This design was run with a modified .lib file in place of the original IHP SG13G2 PDK's. Gate delays, capacitances and power were changed (see the excerpt below), so these are not the results of the original IHP SG13G2. The PDK's .lef, .gds and wire RC files are unchanged.

--- config.mk ---
export PLATFORM = ihp-sg13g2
export DESIGN_NAME = id_stage_p
export DESIGN_NICKNAME = d
export VERILOG_FILES = /design/src/rtl/id_stage_p.sv
export SDC_FILE = /design/constraint.sdc
export NUM_CORES = 1
export LEC_CHECK = 0
export ABC_AREA = 1
export BUFFER_PORTS_ARGS = -buffer_cell sg13g2_buf_4
export CORE_UTILIZATION = 50
export DETAILED_ROUTE_END_ITERATION = 6
export LIB_FILES = /design/modified/sg13g2_stdcell_typ_1p20V_25C.lib
export MAX_ROUTING_LAYER = Metal4
export PLACE_DENSITY = 0.72
export SYNTH_ARGS = -nofsm -noshare
export SYNTH_HDL_FRONTEND = slang
export SYNTH_SLANG_ARGS = --single-unit
--- constraint.sdc ---
create_clock -name clk -period 5.5 [get_ports clk]
set_input_delay 0.55 -clock clk [delete_from_list [all_inputs] [get_ports clk]]
set_output_delay 0.55 -clock clk [all_outputs]
set_load 0.1 [all_outputs]
--- src/rtl/id_stage_p.sv ---
// id_stage_p: instruction-decode stage of the 16-bit-instruction pipeline.
//
// Decodes the IF/ID instruction, reads a 16-entry register file (with a
// same-cycle write-to-read bypass from WB), detects load-use and
// jump-register hazards, resolves JAL/JR in decode and registers all
// decoded controls and operands into the ID/EX pipeline register.
//
// Ports:
//   clk, rst                       clock (rising edge), sync active-high reset
//   if_valid, instr, pc            IF/ID contents
//   ex_stall                       EX cannot accept; hold ID/EX
//   flush                          taken branch in EX; kill ID content
//   mem_we_rf, mem_dst_addr        register write pending in MEM
//   wb_we, wb_addr, wb_data        register-file write port
//   id_stall                       IF must hold PC and IF/ID
//   j_ctrl, j_pc                   redirect IF this cycle (JAL/JR)
//   halted                         sticky, set when HLT enters ID/EX
//   ex_*                           ID/EX register contents
//
// Handshake: an instruction leaves ID at a rising edge exactly when
// valid_id is high and id_stall is low; while id_stall is high IF must
// present the same instruction again on the next cycle.

module id_stage_p #(
    parameter int DATA_W   = 16,
    parameter int PC_W     = 16,
    parameter int LINK_REG = 15
) (
    input  logic              clk,
    input  logic              rst,
    input  logic              if_valid,
    input  logic [15:0]       instr,
    input  logic [PC_W-1:0]   pc,
    input  logic              ex_stall,
    input  logic              flush,
    input  logic              mem_we_rf,
    input  logic [3:0]        mem_dst_addr,
    input  logic              wb_we,
    input  logic [3:0]        wb_addr,
    input  logic [DATA_W-1:0] wb_data,
    output logic              id_stall,
    output logic              j_ctrl,
    output logic [PC_W-1:0]   j_pc,
    output logic              halted,
    output logic              ex_valid,
    output logic [DATA_W-1:0] ex_p0,
    output logic [DATA_W-1:0] ex_p1,
    output logic [7:0]        ex_imm8,
    output logic [3:0]        ex_shamt,
    output logic [2:0]        ex_func,
    output logic              ex_src1sel,
    output logic              ex_we_rf,
    output logic              ex_re_mem,
    output logic              ex_we_mem,
    output logic              ex_wb_sel,
    output logic              ex_hlt,
    output logic [3:0]        ex_dst_addr,
    output logic [PC_W-1:0]   ex_pc
);

    localparam logic [3:0] LINK_ADDR = LINK_REG[3:0];

    logic [DATA_W-1:0] r_rf [16];
    logic              r_halted;

    logic [3:0]        w_op, w_rd, w_rs, w_rt;
    logic [DATA_W-1:0] w_rs_val, w_rt_val, w_rd_val;
    logic [PC_W-1:0]   w_pc_inc, w_jal_tgt, w_jr_tgt;
    logic              w_valid_id, w_is_jal, w_is_jr, w_is_hlt;
    logic              w_use_rs, w_use_rt, w_use_rd;
    logic              w_load_use, w_jr_haz, w_hazard;

    // decoded ID/EX payload
    logic [DATA_W-1:0] w_p0, w_p1;
    logic [7:0]        w_imm8;
    logic [3:0]        w_shamt, w_dst;
    logic [2:0]        w_func;
    logic              w_src1sel, w_we_rf, w_re_mem, w_we_mem, w_wb_sel, w_hlt;

    assign w_op = instr[15:12];
    assign w_rd = instr[11:8];
    assign w_rs = instr[7:4];
    assign w_rt = instr[3:0];

    // R0 reads zero; a WB write to the same address is forwarded this cycle.
    assign w_rs_val = (w_rs == 4'd0) ? '0 : (wb_we && wb_addr == w_rs) ? wb_data : r_rf[w_rs];
    assign w_rt_val = (w_rt == 4'd0) ? '0 : (wb_we && wb_addr == w_rt) ? wb_data : r_rf[w_rt];
    assign w_rd_val = (w_rd == 4'd0) ? '0 : (wb_we && wb_addr == w_rd) ? wb_data : r_rf[w_rd];

    assign w_valid_id = if_valid & ~flush & ~r_halted;
    assign w_is_jal   = (w_op == 4'b1101);
    assign w_is_jr    = (w_op == 4'b1110);
    assign w_is_hlt   = (w_op == 4'b1111);

    assign w_pc_inc  = pc + 1'b1;
    assign w_jal_tgt = w_pc_inc + PC_W'($signed(instr[11:0]));
    assign w_jr_tgt  = w_rs_val[PC_W-1:0];

    always_comb begin
        w_p0      = '0;
        w_p1      = '0;
        w_imm8    = '0;
        w_shamt   = '0;
        w_func    = '0;
        w_dst     = '0;
        w_src1sel = 1'b0;
        w_we_rf   = 1'b0;
        w_re_mem  = 1'b0;
        w_we_mem  = 1'b0;
        w_wb_sel  = 1'b0;
        w_hlt     = 1'b0;
        w_use_rs  = 1'b0;
        w_use_rt  = 1'b0;
        w_use_rd  = 1'b0;
        if (w_op[3] == 1'b0) begin
            // ALU group
            w_func   = w_op[2:0];
            w_p0     = w_rs_val;
            w_p1     = w_rt_val;
            w_shamt  = w_rt;
            w_we_rf  = 1'b1;
            w_dst    = w_rd;
            w_use_rs = 1'b1;
            w_use_rt = 1'b1;
        end else begin
            case (w_op[2:0])
                3'b000, 3'b001: begin
                    w_p0      = w_rs_val;
                    w_src1sel = 1'b1;
                    w_imm8    = instr[7:0];
                    w_use_rs  = 1'b1;
                    if (w_op[0] == 1'b0) begin
                        w_re_mem = 1'b1;
                        w_wb_sel = 1'b1;
                        w_we_rf  = 1'b1;
                        w_dst    = w_rd;
                    end else begin
                        w_p1     = w_rd_val;
                        w_we_mem = 1'b1;
                        w_use_rd = 1'b1;
                    end
                end
                3'b010, 3'b011: begin
                    // func low bit tells EX whether it is LHB or LLB
                    w_func    = w_op[2:0];
                    w_p0      = w_rd_val;
                    w_imm8    = instr[7:0];
                    w_src1sel = 1'b1;
                    w_we_rf   = 1'b1;
                    w_dst     = w_rd;
                    w_use_rd  = 1'b1;
                end
                3'b100: begin
                    // branch: offset travels to EX, which resolves it
                    w_imm8 = instr[7:0];
                end
                3'b101: begin
                    // JAL: link value goes down the pipe as pc+1 + 0 via ADD
                    w_p0    = DATA_W'(w_pc_inc);
                    w_we_rf = 1'b1;
                    w_dst   = LINK_ADDR;
                end
                3'b110: begin
                    // JR: target taken from RF in decode, nothing written
                end
                default: begin
                    w_hlt = 1'b1;
                end
            endcase
        end
    end

    assign w_load_use = ex_valid & ex_re_mem & (ex_dst_addr != 4'd0) &
                        ((w_use_rs & (w_rs == ex_dst_addr)) |
                         (w_use_rt & (w_rt == ex_dst_addr)) |
                         (w_use_rd & (w_rd == ex_dst_addr)));

    // JR reads its target in ID, so any in-flight write to rs must drain
    // to WB, where the bypass covers it.
    assign w_jr_haz = w_is_jr & (w_rs != 4'd0) &
                      ((ex_valid & ex_we_rf & (ex_dst_addr == w_rs)) |
                       (mem_we_rf & (mem_dst_addr == w_rs)));

    assign w_hazard = w_valid_id & (w_load_use | w_jr_haz);
    assign id_stall = w_valid_id & (w_load_use | w_jr_haz | ex_stall);
    assign j_ctrl   = w_valid_id & (w_is_jal | w_is_jr) & ~id_stall;
    assign j_pc     = w_is_jr ? w_jr_tgt : w_jal_tgt;
    assign halted   = r_halted;

    always_ff @(posedge clk) begin
        if (rst) begin
            for (int i = 0; i < 16; i++) r_rf[i] <= '0;
        end else if (wb_we && wb_addr != 4'd0) begin
            r_rf[wb_addr] <= wb_data;
        end
    end

    always_ff @(posedge clk) begin
        if (rst || flush || (!ex_stall && (w_hazard || !w_valid_id))) begin
            // reset, flush and hazard/idle bubbles all clear ID/EX
            ex_valid    <= 1'b0;
            ex_p0       <= '0;
            ex_p1       <= '0;
            ex_imm8     <= '0;
            ex_shamt    <= '0;
            ex_func     <= '0;
            ex_src1sel  <= 1'b0;
            ex_we_rf    <= 1'b0;
            ex_re_mem   <= 1'b0;
            ex_we_mem   <= 1'b0;
            ex_wb_sel   <= 1'b0;
            ex_hlt      <= 1'b0;
            ex_dst_addr <= '0;
            ex_pc       <= '0;
        end else if (!ex_stall) begin
            ex_valid    <= 1'b1;
            ex_p0       <= w_p0;
            ex_p1       <= w_p1;
            ex_imm8     <= w_imm8;
            ex_shamt    <= w_shamt;
            ex_func     <= w_func;
            ex_src1sel  <= w_src1sel;
            ex_we_rf    <= w_we_rf;
            ex_re_mem   <= w_re_mem;
            ex_we_mem   <= w_we_mem;
            ex_wb_sel   <= w_wb_sel;
            ex_hlt      <= w_hlt;
            ex_dst_addr <= w_dst;
            ex_pc       <= pc;
        end
    end

    always_ff @(posedge clk) begin
        if (rst) begin
            r_halted <= 1'b0;
        end else if (w_valid_id && !ex_stall && !w_hazard && w_is_hlt) begin
            r_halted <= 1'b1;
        end
    end

endmodule
--- ihp-sg13g2_excerpts/config.mk ---
# Some lines of ihp-sg13g2/config.mk
# A value set with ?= is a default, which the design's own settings replace.
export DONT_USE_CELLS += \
sg13g2_lgcp_1 \
sg13g2_sighold \
sg13g2_slgcp_1 \
sg13g2_dfrbp_2
export IO_PLACER_V ?= Metal2
export IO_PLACER_H ?= Metal3
export CORE_MARGIN ?= 17.5
export PLACE_DENSITY ?= 0.65
export MIN_ROUTING_LAYER    ?= Metal2
export MAX_ROUTING_LAYER    ?= Metal5
--- ihp-sg13g2_excerpts/tech.lef ---
# Some lines of ihp-sg13g2/lef/sg13g2_tech.lef
LAYER Metal2
  TYPE ROUTING ;
  DIRECTION VERTICAL ;
  PITCH 0.48 ;
  WIDTH 0.20 ;
END Metal2
LAYER Metal3
  TYPE ROUTING ;
  DIRECTION HORIZONTAL ;
  PITCH 0.42 ;
  WIDTH 0.20 ;
END Metal3
LAYER Metal4
  TYPE ROUTING ;
  DIRECTION VERTICAL ;
  PITCH 0.48 ;
  WIDTH 0.20 ;
END Metal4
LAYER Metal5
  TYPE ROUTING ;
  DIRECTION HORIZONTAL ;
  PITCH 0.42 ;
  WIDTH 0.20 ;
END Metal5
# Some lines of ihp-sg13g2/lef/sg13g2_stdcell.lef
SITE CoreSite
  CLASS CORE ;
  SIZE 0.48 BY 3.78 ;
END CoreSite
--- ihp-sg13g2_excerpts/setRC.tcl ---
# Some lines of ihp-sg13g2/setRC.tcl
# kohm/um and pF/um, for estimates until the routed wires are extracted.
set_layer_rc -layer Metal2 -resistance 2.53519E-03 -capacitance 1.69121E-04
set_layer_rc -layer Metal3 -resistance 1.54329E-03 -capacitance 1.82832E-04
set_layer_rc -layer Metal4 -resistance 6.31424E-04 -capacitance 1.66454E-04
set_layer_rc -layer Metal5 -resistance 6.84051E-04 -capacitance 8.57431E-05
set_wire_rc -signal -resistance 2.07259E-03 -capacitance 1.73072E-04
set_wire_rc -clock -resistance 2.48603E-03 -capacitance 1.44812E-04
--- ihp-sg13g2_excerpts/modified/cells.lib ---
/* modified .lib (not the original values) */
/* An excerpt, not the whole library; the values are the modified ones that the flow read. It holds,
   for a selection of cell families, the type with the most instances after synthesis of the first
   run. It also covers part of the worst setup path after layout of the first run. Delay tables are
   given for some arcs of that path, cut to the rows and columns near its slews and loads. Where
   several tables fit an arc's edges, the slowest sets its delay; tables that set no delay on this
   path are left out. Further tables are examples, with their first few index points only. Other
   cells, attributes and tables are omitted. */
/* /design/modified/sg13g2_stdcell_typ_1p20V_25C.lib (modified) */
library (sg13g2_stdcell_typ_1p20V_25C) {
  delay_model : table_lookup;
  capacitive_load_unit (1,pf);
  leakage_power_unit : "1pW";
  time_unit : "1ns";
  voltage_unit : "1V";
  nom_voltage : 1.2;
  power_lut_template (POWER_7x7ds1) {
    variable_1 : input_transition_time;
    variable_2 : total_output_net_capacitance;
  }
  lu_table_template (TIMING_DELAY_7x7ds1) {
    variable_1 : input_net_transition;
    variable_2 : total_output_net_capacitance;
  }
  power_lut_template (passive_POWER_7x1ds1) {
    variable_1 : input_transition_time;
  }
  cell (sg13g2_a21oi_1) {
    area : 9.072;
    cell_leakage_power : 80.1339;
    pin (Y) {
      direction : "output";
      function : "!((A1*A2)+B1)";
      timing () {
        related_pin : "B1";
        timing_sense : negative_unate;
        timing_type : combinational;
        when : "(A1 * !A2)";
        cell_rise (TIMING_DELAY_7x7ds1) {
          index_1 ("0.0186, 0.0966, 0.174");
          index_2 ("0.001, 0.0234");
          values ( \
            "0.0460219, 0.184997", \
            "0.0743332, 0.221644", \
            "0.0915853, 0.256592" \
          );
        }
      }
    }
    pin (A1) {
      direction : "input";
      capacitance : 0.00325503;
    }
    pin (A2) {
      direction : "input";
      capacitance : 0.00329345;
    }
    pin (B1) {
      direction : "input";
      capacitance : 0.00310855;
    }
  }
  cell (sg13g2_and2_1) {
    area : 9.072;
    cell_leakage_power : 68.805;
    pin (X) {
      direction : "output";
      function : "(A*B)";
      timing () {
        related_pin : "A";
        timing_sense : positive_unate;
        timing_type : combinational;
        cell_rise (TIMING_DELAY_7x7ds1) {
          index_1 ("0.0186, 0.0966, 0.174");
          index_2 ("0.001, 0.0234");
          values ( \
            "0.079557, 0.162098", \
            "0.118185, 0.201894", \
            "0.143533, 0.228234" \
          );
        }
      }
    }
    pin (A) {
      direction : "input";
      capacitance : 0.00231373;
    }
    pin (B) {
      direction : "input";
      capacitance : 0.00230787;
    }
  }
  cell (sg13g2_buf_1) {
    area : 7.2576;
    cell_leakage_power : 109.214;
    pin (X) {
      direction : "output";
      function : "A";
    }
    pin (A) {
      direction : "input";
      capacitance : 0.00201442;
    }
  }
  cell (sg13g2_buf_4) {
    area : 14.5152;
    pin (X) {
      direction : "output";
      function : "A";
      timing () {
        related_pin : "A";
        timing_sense : positive_unate;
        timing_type : combinational;
        cell_fall (TIMING_DELAY_7x7ds1) {
          index_1 ("0.0186, 0.0966");
          index_2 ("0.001, 0.0936, 0.156");
          values ( \
            "0.0718113, 0.145643, 0.186368", \
            "0.114822, 0.189813, 0.230719" \
          );
        }
      }
    }
    pin (A) {
      direction : "input";
      capacitance : 0.00329491;
    }
  }
  cell (sg13g2_dfrbpq_1) {
    area : 48.9888;
    cell_leakage_power : 250.153;
    pin (Q) {
      direction : "output";
      function : "IQ";
      timing () {
        related_pin : "CLK";
        timing_sense : non_unate;
        timing_type : rising_edge;
        cell_rise (TIMING_DELAY_7x7ds1) {
          index_1 ("0.0186, 0.0966, 0.174");
          index_2 ("0.001, 0.0234, 0.039");
          values ( \
            "0.214147, 0.303532, 0.362875", \
            "0.26562, 0.355792, 0.415294", \
            "0.300786, 0.390793, 0.450279" \
          );
        }
      }
    }
    pin (CLK) {
      direction : "input";
      capacitance : 0.00235423;
      internal_power () {
        rise_power (passive_POWER_7x1ds1) {
          index_1 ("0.0186, 0.0966");
          values ( \
            "0.0212099, 0.0204682" \
          );
        }
      }
    }
    pin (D) {
      direction : "input";
      capacitance : 0.00120668;
    }
    pin (RESET_B) {
      direction : "input";
      capacitance : 0.00432366;
    }
    ff (IQ,IQN) {
      clear : "RESET_B'";
      clocked_on : "CLK";
      next_state : "D";
    }
  }
  cell (sg13g2_inv_1) {
    area : 5.4432;
    cell_leakage_power : 51.0326;
    pin (Y) {
      direction : "output";
      function : "!(A)";
      timing () {
        related_pin : "A";
        timing_sense : negative_unate;
        timing_type : combinational;
        cell_rise (TIMING_DELAY_7x7ds1) {
          index_1 ("0.0186, 0.0966");
          index_2 ("0.001, 0.0234");
          values ( \
            "0.0263228, 0.108668", \
            "0.0509868, 0.163045" \
          );
        }
      }
    }
    pin (A) {
      direction : "input";
      capacitance : 0.00272408;
    }
  }
  cell (sg13g2_mux2_1) {
    area : 18.144;
    cell_leakage_power : 155.194;
    pin (X) {
      direction : "output";
      function : "(!S*A0)+(S*A1)";
      timing () {
        related_pin : "A0";
        timing_sense : positive_unate;
        timing_type : combinational;
        cell_rise (TIMING_DELAY_7x7ds1) {
          index_1 ("0.0186, 0.0966");
          index_2 ("0.001, 0.0234, 0.039");
          values ( \
            "0.0909821, 0.172309, 0.223429", \
            "0.13188, 0.213591, 0.264821" \
          );
        }
      }
    }
    pin (A0) {
      direction : "input";
      capacitance : 0.00291958;
    }
    pin (A1) {
      direction : "input";
      capacitance : 0.00302884;
    }
    pin (S) {
      direction : "input";
      capacitance : 0.00530283;
    }
  }
  cell (sg13g2_nand2_1) {
    area : 7.2576;
    cell_leakage_power : 51.9972;
    pin (Y) {
      direction : "output";
      function : "!(A*B)";
      internal_power () {
        related_pin : "B";
        rise_power (POWER_7x7ds1) {
          index_1 ("0.0186, 0.0966");
          index_2 ("0.001, 0.0234");
          values ( \
            "0.00226342, 0.00243461", \
            "0.00208641, 0.00227666" \
          );
        }
      }
    }
    pin (A) {
      direction : "input";
      capacitance : 0.00314566;
    }
    pin (B) {
      direction : "input";
      capacitance : 0.00324615;
    }
  }
  cell (sg13g2_nand2_2) {
    area : 10.8864;
    pin (Y) {
      direction : "output";
      function : "!(A*B)";
      timing () {
        related_pin : "B";
        timing_sense : negative_unate;
        timing_type : combinational;
        cell_rise (TIMING_DELAY_7x7ds1) {
          index_1 ("0.0186, 0.0966, 0.174");
          index_2 ("0.001, 0.0468");
          values ( \
            "0.0211669, 0.0776792", \
            "0.0419445, 0.114813", \
            "0.0526315, 0.14452" \
          );
        }
      }
    }
    pin (A) {
      direction : "input";
      capacitance : 0.00609487;
    }
    pin (B) {
      direction : "input";
      capacitance : 0.00622731;
    }
  }
  cell (sg13g2_nor2_1) {
    area : 7.2576;
    cell_leakage_power : 39.8033;
    pin (Y) {
      direction : "output";
      function : "!(A+B)";
      timing () {
        related_pin : "B";
        timing_sense : negative_unate;
        timing_type : combinational;
        cell_rise (TIMING_DELAY_7x7ds1) {
          index_1 ("0.0966, 0.174, 0.3294");
          index_2 ("0.001, 0.0234, 0.039, 0.0648, 0.108");
          values ( \
            "0.0676492, 0.235698, 0.340322, 0.512903, 0.801364", \
            "0.0819821, 0.274281, 0.380398, 0.552897, 0.841283", \
            "0.101542, 0.342045, 0.459133, 0.637118, 0.926194" \
          );
        }
      }
    }
    pin (A) {
      direction : "input";
      capacitance : 0.00386166;
    }
    pin (B) {
      direction : "input";
      capacitance : 0.00370721;
    }
  }
  cell (sg13g2_o21ai_1) {
    area : 9.072;
    cell_leakage_power : 127.906;
    pin (Y) {
      direction : "output";
      function : "!((A1+A2)*B1)";
      timing () {
        related_pin : "A1";
        timing_sense : negative_unate;
        timing_type : combinational;
        cell_fall (TIMING_DELAY_7x7ds1) {
          index_1 ("0.174, 0.3294");
          index_2 ("0.001, 0.0234");
          values ( \
            "0.077302, 0.177416", \
            "0.0958642, 0.218912" \
          );
        }
      }
      internal_power () {
        related_pin : "B1";
        rise_power (POWER_7x7ds1) {
          index_1 ("0.0186, 0.0966");
          index_2 ("0.001, 0.0234, 0.039");
          values ( \
            "0.00181245, 0.00236207, 0.00235391", \
            "0.00164831, 0.00210947, 0.00215118" \
          );
        }
      }
    }
    pin (A1) {
      direction : "input";
      capacitance : 0.00407958;
    }
    pin (A2) {
      direction : "input";
      capacitance : 0.00404213;
    }
    pin (B1) {
      direction : "input";
      capacitance : 0.00388365;
    }
  }
  cell (sg13g2_or3_1) {
    area : 12.7008;
    cell_leakage_power : 125.581;
    pin (X) {
      direction : "output";
      function : "(A+B+C)";
      timing () {
        related_pin : "A";
        timing_sense : positive_unate;
        timing_type : combinational;
        cell_rise (TIMING_DELAY_7x7ds1) {
          index_1 ("0.0186, 0.0966, 0.174");
          index_2 ("0.001, 0.0234, 0.039");
          values ( \
            "0.0574552, 0.117655, 0.156557", \
            "0.0938434, 0.154395, 0.193261", \
            "0.118583, 0.180106, 0.218938" \
          );
        }
      }
    }
    pin (A) {
      direction : "input";
      capacitance : 0.00334656;
    }
    pin (B) {
      direction : "input";
      capacitance : 0.00326064;
    }
    pin (C) {
      direction : "input";
      capacitance : 0.00309997;
    }
  }
  cell (sg13g2_tiehi) {
    area : 7.2576;
    cell_leakage_power : 45.2916;
    pin (L_HI) {
      direction : "output";
      function : "1";
    }
  }
  cell (sg13g2_xnor2_1) {
    area : 14.5152;
    cell_leakage_power : 111.017;
    pin (Y) {
      direction : "output";
      function : "!(A^B)";
      timing () {
        related_pin : "A";
        timing_sense : non_unate;
        timing_type : combinational;
        cell_rise (TIMING_DELAY_7x7ds1) {
          index_1 ("0.0186, 0.0966");
          index_2 ("0.001, 0.0234, 0.039");
          values ( \
            "0.0435169, 0.149132, 0.221078", \
            "0.0655502, 0.174866, 0.247103" \
          );
        }
      }
    }
    pin (A) {
      direction : "input";
      capacitance : 0.0062964;
    }
    pin (B) {
      direction : "input";
      capacitance : 0.00569891;
    }
  }
}
(results with the modified .lib)
Use of the excerpt's cells after synthesis of the first run
- cells by type (library cell ; count ; total area (um2)):
    o21ai_1 ; 693 ; 6286.9
    nand2_1 ; 586 ; 4253.0
    buf_1 ; 397 ; 2881.3
    dfrbpq_1 ; 314 ; 15382.5
    inv_1 ; 282 ; 1535.0
    a21oi_1 ; 192 ; 1741.8
    nor2_1 ; 167 ; 1212.0
    xnor2_1 ; 33 ; 479.0
    nand2_2 ; 11 ; 119.8
    buf_4 ; 3 ; 43.5
    or3_1 ; 3 ; 38.1
    and2_1 ; 2 ; 18.1
    mux2_1 ; 1 ; 18.1
    tiehi ; 1 ; 7.3
    other types (21) ; 545 ; 5962.8
    all cells ; 3230 ; 39979.2

Worst setup path after layout of the first run, arc by arc
Extracted parasitics: loads include the wires, and delays are computed at the effective capacitance, not at the whole load.
- path kind: input port to output port
- input arrival: 0.5500 ns
- arcs (library cell ; arc ; edges ; wire delay to the input (ns) ; input slew (ns) ; output load (pF) ; arc delay (ns) ; arrival at the output (ns)):
    buf_4 ; A->X ; fall->fall ; 0.0001 ; 0.0002 ; 0.0498 ; 0.0998 ; 0.6498
    buf_1 ; A->X ; fall->fall ; 0.0005 ; 0.0588 ; 0.0377 ; 0.1808 ; 0.8311
    nor2_1 ; B->Y ; fall->rise ; 0.0006 ; 0.1403 ; 0.0605 ; 0.5048 ; 1.3365
    buf_1 ; A->X ; rise->rise ; 0.0009 ; 0.5849 ; 0.0448 ; 0.3439 ; 1.6814
    buf_1 ; A->X ; rise->rise ; 0.0003 ; 0.2181 ; 0.0653 ; 0.3400 ; 2.0218
    a221oi_1 ; A1->Y ; rise->fall ; 0.0020 ; 0.3104 ; 0.0165 ; 0.2520 ; 2.2758
    nor2_1 ; B->Y ; fall->rise ; 0.0003 ; 0.1910 ; 0.0175 ; 0.2294 ; 2.5056
    o21ai_1 ; A1->Y ; rise->fall ; 0.0004 ; 0.2119 ; 0.0054 ; 0.1024 ; 2.6084
    a21oi_1 ; B1->Y ; fall->rise ; 0.0000 ; 0.0613 ; 0.0145 ; 0.1478 ; 2.7563
    nand2_1 ; A->Y ; rise->fall ; 0.0001 ; 0.1692 ; 0.0131 ; 0.1178 ; 2.8742
    nand2_2 ; B->Y ; fall->rise ; 0.0002 ; 0.0937 ; 0.0062 ; 0.0493 ; 2.9237
    buf_4 ; A->X ; rise->rise ; 0.0001 ; 0.0343 ; 0.1035 ; 0.1853 ; 3.1091
- arrival time: 3.1109 ns
- data required time: 4.9500 ns
- slack: 1.8391 ns

(results with the modified .lib)
==> flow_summary.toml, run 1 <==
[die]
io-pin-count = 156
row_count = 74
die_h_microns = 317.8
core_sq_um = 78950
die_area_sq_um = 101000
taps = 0
start_util = 0.5064
die_w_microns = 317.8

[setup_path]
critical_path.cell_chain = "buf_4, buf_1, nor2_1, buf_1, buf_1, a221oi_1, nor2_1, o21ai_1, a21oi_1, nand2_1, nand2_2, buf_4"
path_max_fanout = 8
slowest_delay_ns = 0.50
critPathRequiredTime_ns = 4.95
path_common_cell = "buf_1"
endpoint_kind = "output pin"
path_class = "in -> out"
critPathBufInv = 5
rr_worst_depth = 15
worst_ep_arrival_time_ns = 3.11
start_kind = "input pin"
cp_top_family = "buffers and inverters"
cp.depth = 12
slowest_stage = "nor2_1"

[sta]
rsz0062_at_grt = "no"
fin_crit_sh = 0.6656
fmax_ghz = 0.2732
finalWorstSetupSlack_ns = 1.839
tightest_slew_ns = 0.7549
drv_fanout = 0
finalHoldViolCount = 0
hold_slack_ns = 0.3578
maxSlewHeadroom = 0.6989
finalSetupTns_ns = 0
clock_skew_ns = 0.01425
min_period_ns = 3.661
slew_viol_final = 0
setup_violations = 0

[clock_tree]
insertion_delay_ns = 0.32
post-cts-setup-buffers = 0
numCtsBuffers = 49
htreeDepth = 3
clock-sinks = 314
cts_hold_buf = 0
cts_tree = "built"
root_buffer = "buf_16"
cts_resized = 0
clock_path_buffers = 3
clkTransAtPathRegs_ns = 0.03

[drt]
metal3_wirelength_microns = 58260
ant_nets = 0
via_per_inst = 6.584
wl_metal4_microns = 10960
drt_iter0_markers = 2296
finalWirelength_microns = 119900
wire_per_inst_microns = 32.92
vias = 23979
drt-pass1-iter-count = 5
drc_errors = 0
metal2Wirelength_microns = 50660

[pwr]
p_leak_nw = 1780
p_total_mw = 9.080
power_density_nw_per_um2 = 198.9
ir_drop_mv = 4.127

[synth]
ys_types = 35
syn_avg_cell_area_sq_um = 12.38
yosys_warnings = 1
postSynthCellCount = 3230
syn-cell-area_sq_um = 39980
yosys_register_bits = 314
seq_area_frac_synth = 0.3848

[grt]
grt_usage = 0.2090
grt_overflow = 0
grt_pass1_vias = 22972
antenna_found_initial = 0
grt_first_pass_wirelength_microns = 175500
grt_start_max_net_pins = 9

[layout]
final_cells = 3642
drive_above_1_share = 0.06315
final_common_cell = "o21ai_1"
area_growth_pct = 14.20
final_core_util = 0.5783
final_nets = 3706
stdcell_area_sq_um = 45660
final_cell_mix = "693 x o21ai_1, 586 x nand2_1, 335 x buf_1, 314 x dfrbpq_1, 314 x tiehi"
n_antenna_cell = 0

[place]
routabilityCongestion = 0.7976
dp_hpwl_microns = 99030
dpl_cell_area_sq_um = 43390
dp.cells = 3592
port-buffer-count = 155
dpl_worst_slack_ns = 1.976

[worst_hold_path]
min_path_type = "reg -> reg"
holdPathStages = 2

[job]
maxCapViolCount = 0

[outcome]
status = "complete, no violations"
-- layout make-up --
| cell class | count | area, sq um |
|---|---|---|
| Clock buffer | 50 | 2268 |
| Fill cell | 4496 | 33290 |
| Inverter | 286 | 1571 |
| Multi-Input combinational cell | 2188 | 19480 |
| Sequential cell | 314 | 15380 |
| Tie cell | 314 | 2279 |
| Timing Repair Buffer | 490 | 4681 |
-- worst reg2reg max path, delay by kind of cell, from the launching register on --
family | cells | stage delay, ns
buffers and inverters | 5 | 1.20
and+or+nand+nor | 8 | 0.63
DFF | 1 | 0.33
AOI/OAI and AO/OA | 2 | 0.17
-- synthesized netlist by cell type, drive strengths merged --
library cell / n / area share
o21ai: 693 / 0.16
nand2: 597 / 0.11
buf: 441 / 0.089
dfrbpq: 314 / 0.38
inv: 286 / 0.039
a21oi: 192 / 0.044
nand3: 189 / 0.043
nor2: 171 / 0.031
a21o: 74 / 0.024
nand2b: 67 / 0.015
nand4: 61 / 0.017
a221oi: 43 / 0.016
xnor2: 33 / 0.012
a22oi: 30 / 0.0081
nor2b: 9 / 0.0023
xor2: 9 / 0.0033
nor3: 7 / 0.0016
nor4: 5 / 0.0016
or3: 3 / 0.00095
and2: 2 / 0.00045
and3: 1 / 0.00032
mux2: 1 / 0.00045
nand3b: 1 / 0.00032
tiehi: 1 / 0.00018
-- cells by family (layout without fill, tap and decap cells) --
kind of cell / count (synthesis) / after routing / synth area share
xor+xnor: 42 / 42 / 0.01525
other cells: 1 / 314 / 0.0001815
compound gates: 1032 / 1032 / 0.2481
buf+inv: 727 / 826 / 0.1279
mux: 1 / 1 / 0.0004538
flops: 314 / 314 / 0.3848
simple gates: 1113 / 1113 / 0.2233
-- layer usage --
layer   global-route usage  share of wire
Metal2              0.3338           0.42
Metal3              0.2637           0.49
Metal4             0.01456          0.091
Metal5                   -              0
-- path summary, 6_finish.rpt --
| path | startpoint | end | slack (ns) |
|---|---|---|---|
| hold / removal | r_rf[9][4]$_SDFFCE_PN0P_ | r_rf[9][4]$_SDFFCE_PN0P_ | 0.36 |
| setup reg to reg | ex_dst_addr[0]$_SDFFE_PP0N_ | ex_p1[5]$_SDFFE_PP0N_ | 3.02 |
| setup / recovery | instr[5] | j_pc[15] | 1.84 |
| hold reg to reg | r_rf[9][4]$_SDFFCE_PN0P_ | r_rf[9][4]$_SDFFCE_PN0P_ | 0.36 |
-- registers in the layout (all words and copies together), names as in the netlist, 3 cells and up --
name,cells
ex_func,3
ex_shamt,4
ex_imm8,8
ex_p1,16
ex_pc,16
ex_p0,16
r_rf,240
ex_dst_addr,4
-- where the power goes --
part           total [mW]  internal [mW]  switching (mW)
Combinational       0.830          0.258           0.572
Sequential           6.04           6.01          0.0232
Clock                2.21           1.57           0.641
Total                9.08           7.84            1.24
No activity file was read; power rests on OpenSTA's default activity.
==> run 2, diff against run 1 <==
--- a/config.mk
+++ b/config.mk
@@ -5,7 +5,7 @@
 export SDC_FILE = /design/constraint.sdc
 export NUM_CORES = 1
 export LEC_CHECK = 0
-export ABC_AREA = 1
+export ABC_AREA = 0
 export BUFFER_PORTS_ARGS = -buffer_cell sg13g2_buf_4
 export CORE_UTILIZATION = 50
 export DETAILED_ROUTE_END_ITERATION = 6
==> constraint.sdc (replaced) <==
create_clock -name clk -period 3.47 [get_ports clk]
set_input_delay 0.347 -clock clk [delete_from_list [all_inputs] [get_ports clk]]
set_output_delay 0.347 -clock clk [all_outputs]
set_load 0.1 [all_outputs]
(results with the modified .lib)
==> run 2 against run 1 <==
Against the previous run: worst hold slack got worse by 0.13 ns; clock power rose by 59%; register-to-register slack got worse by 1.9 ns; total power rose by 58%; largest cell class unchanged.
==> flow_summary.toml, run 2 <==
[outcome]
status = "complete, no violations"

[place]
routabilityCongestion = 0.7100
port-buffer-count = 155
dp_hpwl_microns = 82260
dpl_worst_slack_ns = 0.3990

[synth]
yosys_warnings = 1
ys_types = 35
post-synth-top-count-cell = "nand2_1"
syn_avg_cell_area_sq_um = 15.31
yosys-top-cells-count = "572 x nand2_1, 469 x buf_1, 314 x dfrbpq_1"
seq_area_frac_synth = 0.3753
syn-cell-area_sq_um = 40990
yosys_register_bits = 314
yosys.area.top_type = "dfrbpq_1"
ys.flop_type = "dfrbpq_1"
synth_top_area_frac = 0.3753
postSynthCellCount = 2678
ys_top_cells_by_area = "dfrbpq_1 38%, mux4_1 15%, nand2_1 10%"

[clock_tree]
cts_tree = "built"
clkTransAtPathRegs_ns = 0.03
clock_path_buffers = 3
htreeDepth = 3
clock-sinks = 314
numCtsBuffers = 49
cts_hold_buf = 0
insertion_delay_ns = 0.32
post-cts-setup-buffers = 0
cts_resized = 0
root_buffer = "buf_16"

[sta]
tightest_slew_ns = 0.9041
maxSlewHeadroom = 0.6394
clock_skew_ns = 0.01161
setup_violations = 0
finalHoldViolCount = 0
finalSetupTns_ns = 0
fin_crit_sh = 0.8978
fmax_ghz = 0.3210
slew_viol_final = 0
finalWorstSetupSlack_ns = 0.3545
min_period_ns = 3.115
rsz0062_at_grt = "no"
drv_fanout = 0

[grt]
grt_start_max_net_pins = 9
grt_first_pass_wirelength_microns = 151000
antenna_found_initial = 0
grt_usage = 0.1752
grt_overflow = 0
grt_pass1_vias = 19425

[drt]
metal3_wirelength_microns = 45890
drt_iter0_markers = 1502
wire_per_inst_microns = 34.40
ant_nets = 0
metal2Wirelength_microns = 49860
drt-pass1-iter-count = 5
wl_metal4_microns = 6893
finalWirelength_microns = 102600
drc_errors = 0
vias = 20133
via_per_inst = 6.747

[die]
die_w_microns = 321.3
die_area_sq_um = 103300
row_count = 75
start_util = 0.5063
die_h_microns = 321.3
io-pin-count = 156
taps = 0
core_sq_um = 80970

[job]
maxCapViolCount = 0

[pwr]
power_density_nw_per_um2 = 310.8
ir_drop_mv = 9.647
p_leak_nw = 1881

[worst_hold_path]
min_to = "r_rf[15][11]$_SDFFCE_PN0P_"
worstHoldStart = "wb_data[11]"
holdPathStages = 3
min_path_type = "in -> reg"

[setup_path]
regToRegEndpoint = "ex_pc[2]$_SDFFE_PP0N_"
cp-startpoint = "pc[1]"
r2r-start = "ex_dst_addr[0]$_SDFFE_PP0N_"
rr_worst_depth = 11
endpoint_kind = "output pin"
critPathRequiredTime_ns = 3.12
start_kind = "input pin"
path_class = "in -> out"
path_max_fanout = 8
rrSetupSlack_ns = 1.15
worst_ep_arrival_time_ns = 2.77

[layout]
n_antenna_cell = 0
largest_reg_flops = 240
drive_above_1_share = 0.08076
final_cell_mix = "572 x nand2_1, 314 x dfrbpq_1, 314 x tiehi, 297 x buf_1, 292 x o21ai_1"
final_common_cell = "nand2_1"
area_growth_pct = 12.37
largest_register = "r_rf"
final_nets = 3048
==> run 2: kinds of logic after synthesis <==
kind of cell,after synthesis,share of synthesized area
compound gates,548,0.1283
xor+xnor,67,0.02372
buf+inv,578,0.1078
flops,314,0.3753
mux,242,0.1865
other cells,1,0.0001771
simple gates,928,0.1782
==> run 2: per-stage QoR <==
stage | cells | instance area [sq um] | hold slack [ns] | total power [mW] | utilization
floorplan | 2991 | 43270 | 0.4197 | 10.57 | -
global placement | 2934 | 43800 | 0.3787 | 10.85 | 0.5409
detailed placement | 2934 | 43800 | 0.3827 | 10.86 | 0.5409
CTS | 2984 | 46070 | 0.1877 | 14.28 | 0.5689
global route | 2984 | 46070 | 0.1844 | 14.50 | 0.5689
finish | 2984 | 46070 | 0.2299 | 14.32 | 0.5689
==> run 2: per-layer routing <==
metal	part of all wire	vias to the layer above	track usage
Metal1	-	9693	-
Metal2	0.49	9513	0.3126
Metal3	0.45	927	0.2006
Metal4	0.067	0	0.006104
Metal5	0	-	-
==> run 2: worst max-delay path by stage <==
| stage | endpoint | slack, ns |
|---|---|---|
| final | j_pc[12] | 0.35 |
| after global routing | j_pc[12] | 0.22 |
| after CTS | j_pc[12] | 0.39 |
| after detailed placement | j_pc[12] | 0.40 |
| after global placement | j_pc[12] | 0.44 |
| after floorplan | j_pc[15] | 0.32 |
==> run 2: final cells by class <==
| cell class | instances | area, sq um |
|---|---|---|
| Clock buffer | 50 | 2268 |
| Fill cell | 4249 | 34900 |
| Inverter | 39 | 214.1 |
| Multi-Input combinational cell | 1785 | 21190 |
| Sequential cell | 314 | 15380 |
| Tie cell | 314 | 2279 |
| Timing Repair Buffer | 482 | 4736 |
==> run 2: critical path, cell delays in order <==
cell and delay, ns:
buf_4 0.08, buf_1 0.21, and4_1 0.35, buf_1 0.20, nor3_1 0.09, o21ai_1 0.12, a221oi_1 0.11, nand2b_1 0.22
a22oi_1 0.18, and4_1 0.33, mux4_1 0.31, nand2_1 0.04, buf_4 0.18
==> run 2: where the power goes <==
| group | switching (mW) | total, mW | internal (mW) |
|---|---|---|---|
| sequential | 0.0330 | 9.56 | 9.52 |
| combinational | 0.697 | 1.24 | 0.548 |
| clock | 1.02 | 3.51 | 2.49 |
==> run 3, diff against run 2 <==
--- a/config.mk
+++ b/config.mk
@@ -7,6 +7,7 @@
 export LEC_CHECK = 0
 export ABC_AREA = 0
 export BUFFER_PORTS_ARGS = -buffer_cell sg13g2_buf_4
+export CORE_MARGIN = 20
 export CORE_UTILIZATION = 50
 export DETAILED_ROUTE_END_ITERATION = 6
 export LIB_FILES = /design/modified/sg13g2_stdcell_typ_1p20V_25C.lib
(results with the modified .lib)
==> run 3 against run 2 <==
Against the previous run: first-iteration DRC count up 3.5%; highest routed layer unchanged; via count up 0.25%; register-to-register slack better by 0.05 ns; global-route usage down 0.37 points; combinational power about the same; core utilization about the same; sequential power about the same; largest cell class unchanged; design area up 0.17%; wire length up 1.1%; non-clock buffer count up 5.
==> flow_summary.toml, run 3 (same netlist as run 2, synthesis figures left out) <==
[sta]
fin_crit_sh = 0.8643
fmax_ghz = 0.3334
maxSlewHeadroom = 0.5851
slew_viol_final = 0
min_period_ns = 2.999
setup_violations = 0
drv_fanout = 0
finalSetupTns_ns = 0
rsz0062_at_grt = "no"
clock_skew_ns = 0.01578
finalHoldViolCount = 0
tightest_slew_ns = 1.040

[die]
die_w_microns = 326.3
core_sq_um = 81100
io-pin-count = 156
die_h_microns = 326.3
row_count = 75
start_util = 0.5055
die_area_sq_um = 106500
taps = 0

[clock_tree]
numCtsBuffers = 49
cts_resized = 0
clkTransAtPathRegs_ns = 0.03
root_buffer = "buf_16"
cts_hold_buf = 0
clock_path_buffers = 3
insertion_delay_ns = 0.32
post-cts-setup-buffers = 0
cts_tree = "built"
htreeDepth = 3
clock-sinks = 314

[drt]
drt-pass1-iter-count = 5
wl_metal4_microns = 8121
drt_iter0_markers = 1554
metal3_wirelength_microns = 45990
finalWirelength_microns = 103800
wire_per_inst_microns = 34.72
via_per_inst = 6.753
vias = 20184
metal2Wirelength_microns = 49660
drc_errors = 0
ant_nets = 0

[grt]
grt_util_metal3 = 0.1941
grt_overflow = 0
grt_usage = 0.1716
grt_pass1_vias = 19486
gr-max-usage-layer = "Metal2"
antenna_found_initial = 0
grt_first_pass_wirelength_microns = 152700
grt_start_max_net_pins = 9
gr-usage-metal4 = 0.01168
use_metal2 = 0.3031

[setup_path]
path_max_fanout = 8
critical_path.cell_chain = "buf_4, buf_1, nor4_1, nor3_1, a22oi_1, a221oi_1, nand2b_1, a22oi_1, and4_1, mux4_1, nand2_1, buf_4"
cp.depth = 12
path_class = "in -> out"
critPathBufInv = 3
slowest_stage = "nor4_1"
r2r-start = "ex_dst_addr[0]$_SDFFE_PP0N_"
rr_worst_depth = 10
endpoint_kind = "output pin"
start_kind = "input pin"
worst_ep_arrival_time_ns = 2.65
rrSetupSlack_ns = 1.20
cp_top_family = "simple AND/OR/NAND/NOR gates"
regToRegEndpoint = "ex_pc[3]$_SDFFE_PP0N_"
critPathRequiredTime_ns = 3.12
slowest_delay_ns = 0.33

[place]
port-buffer-count = 155
dp_hpwl_microns = 82300
routabilityCongestion = 0.7022
dpl_cell_area_sq_um = 43880

[layout]
final_cell_mix = "572 x nand2_1, 314 x dfrbpq_1, 314 x tiehi, 295 x buf_1, 292 x o21ai_1"
multi_input_area_sq_um = 21190
area_growth_pct = 12.56
largest_register = "r_rf"
n_antenna_cell = 0
regArea_sq_um = 15380
final_nets = 3053
drive_above_1_share = 0.08297
stdcell_area_sq_um = 46140
final_common_cell = "nand2_1"
largest_reg_flops = 240
fillers = 4277

[outcome]
status = "complete, no violations"

[job]
maxCapViolCount = 0

[worst_hold_path]
min_path_type = "in -> reg"
worstHoldStart = "wb_data[7]"
min_to = "r_rf[12][7]$_SDFFCE_PN0P_"
holdPathStages = 3

[pwr]
p_leak_nw = 1886
ir_drop_mv = 13.02
power_density_nw_per_um2 = 310.6
==> run 3: per-stage QoR <==
step	instances	setup WS, ns	power, mW	utilization	hold WS (ns)
4_1_cts	2989	0.5221	14.30	0.5689	0.1905
3_3_place_gp	2939	0.5706	10.85	0.5410	0.3773
2_1_floorplan	2991	0.3201	10.57	-	0.4197
5_1_grt	2989	0.3896	14.52	0.5689	0.1938
6_report	2989	0.4707	14.33	0.5689	0.2392
3_5_place_dp	2939	0.5209	10.87	0.5410	0.3815
==> run 3: final cells by class <==
type | count | area share
Clock buffer | 50 | 0.04915
Inverter | 39 | 0.004640
Multi-Input combinational cell | 1785 | 0.4591
Sequential cell | 314 | 0.3334
Tie cell | 314 | 0.04939
Timing Repair Buffer | 487 | 0.1043
==> run 3: worst max-delay path by stage <==
| stage | start | endpoint | slack, ns |
|---|---|---|---|
| finish | pc[0] | j_pc[12] | 0.47 |
| global route | pc[0] | j_pc[12] | 0.39 |
| CTS | pc[0] | j_pc[12] | 0.52 |
| detailed placement | pc[0] | j_pc[12] | 0.52 |
| global placement | wb_addr[0] | ex_p0[15]$_SDFFE_PP0N_ | 0.57 |
| floorplan | pc[1] | j_pc[15] | 0.32 |
==> run 3: power by group <==
group	switching [mW]	internal (mW)
clock	1.03	2.49
sequential	0.0314	9.52
combinational	0.707	0.548
==> run 3: routing by layer <==
layer / vias up / share of wire
Metal1: 9709 / -
Metal2: 9495 / 0.48
Metal3: 980 / 0.44
Metal4: 0 / 0.078
Metal5: - / 0
==> run 3: worst min-delay path, delay by kind of cell <==
kind            cells  cell delay (ns)
compound gates      1             0.03
buf+inv             1             0.09
simple gates        1             0.04
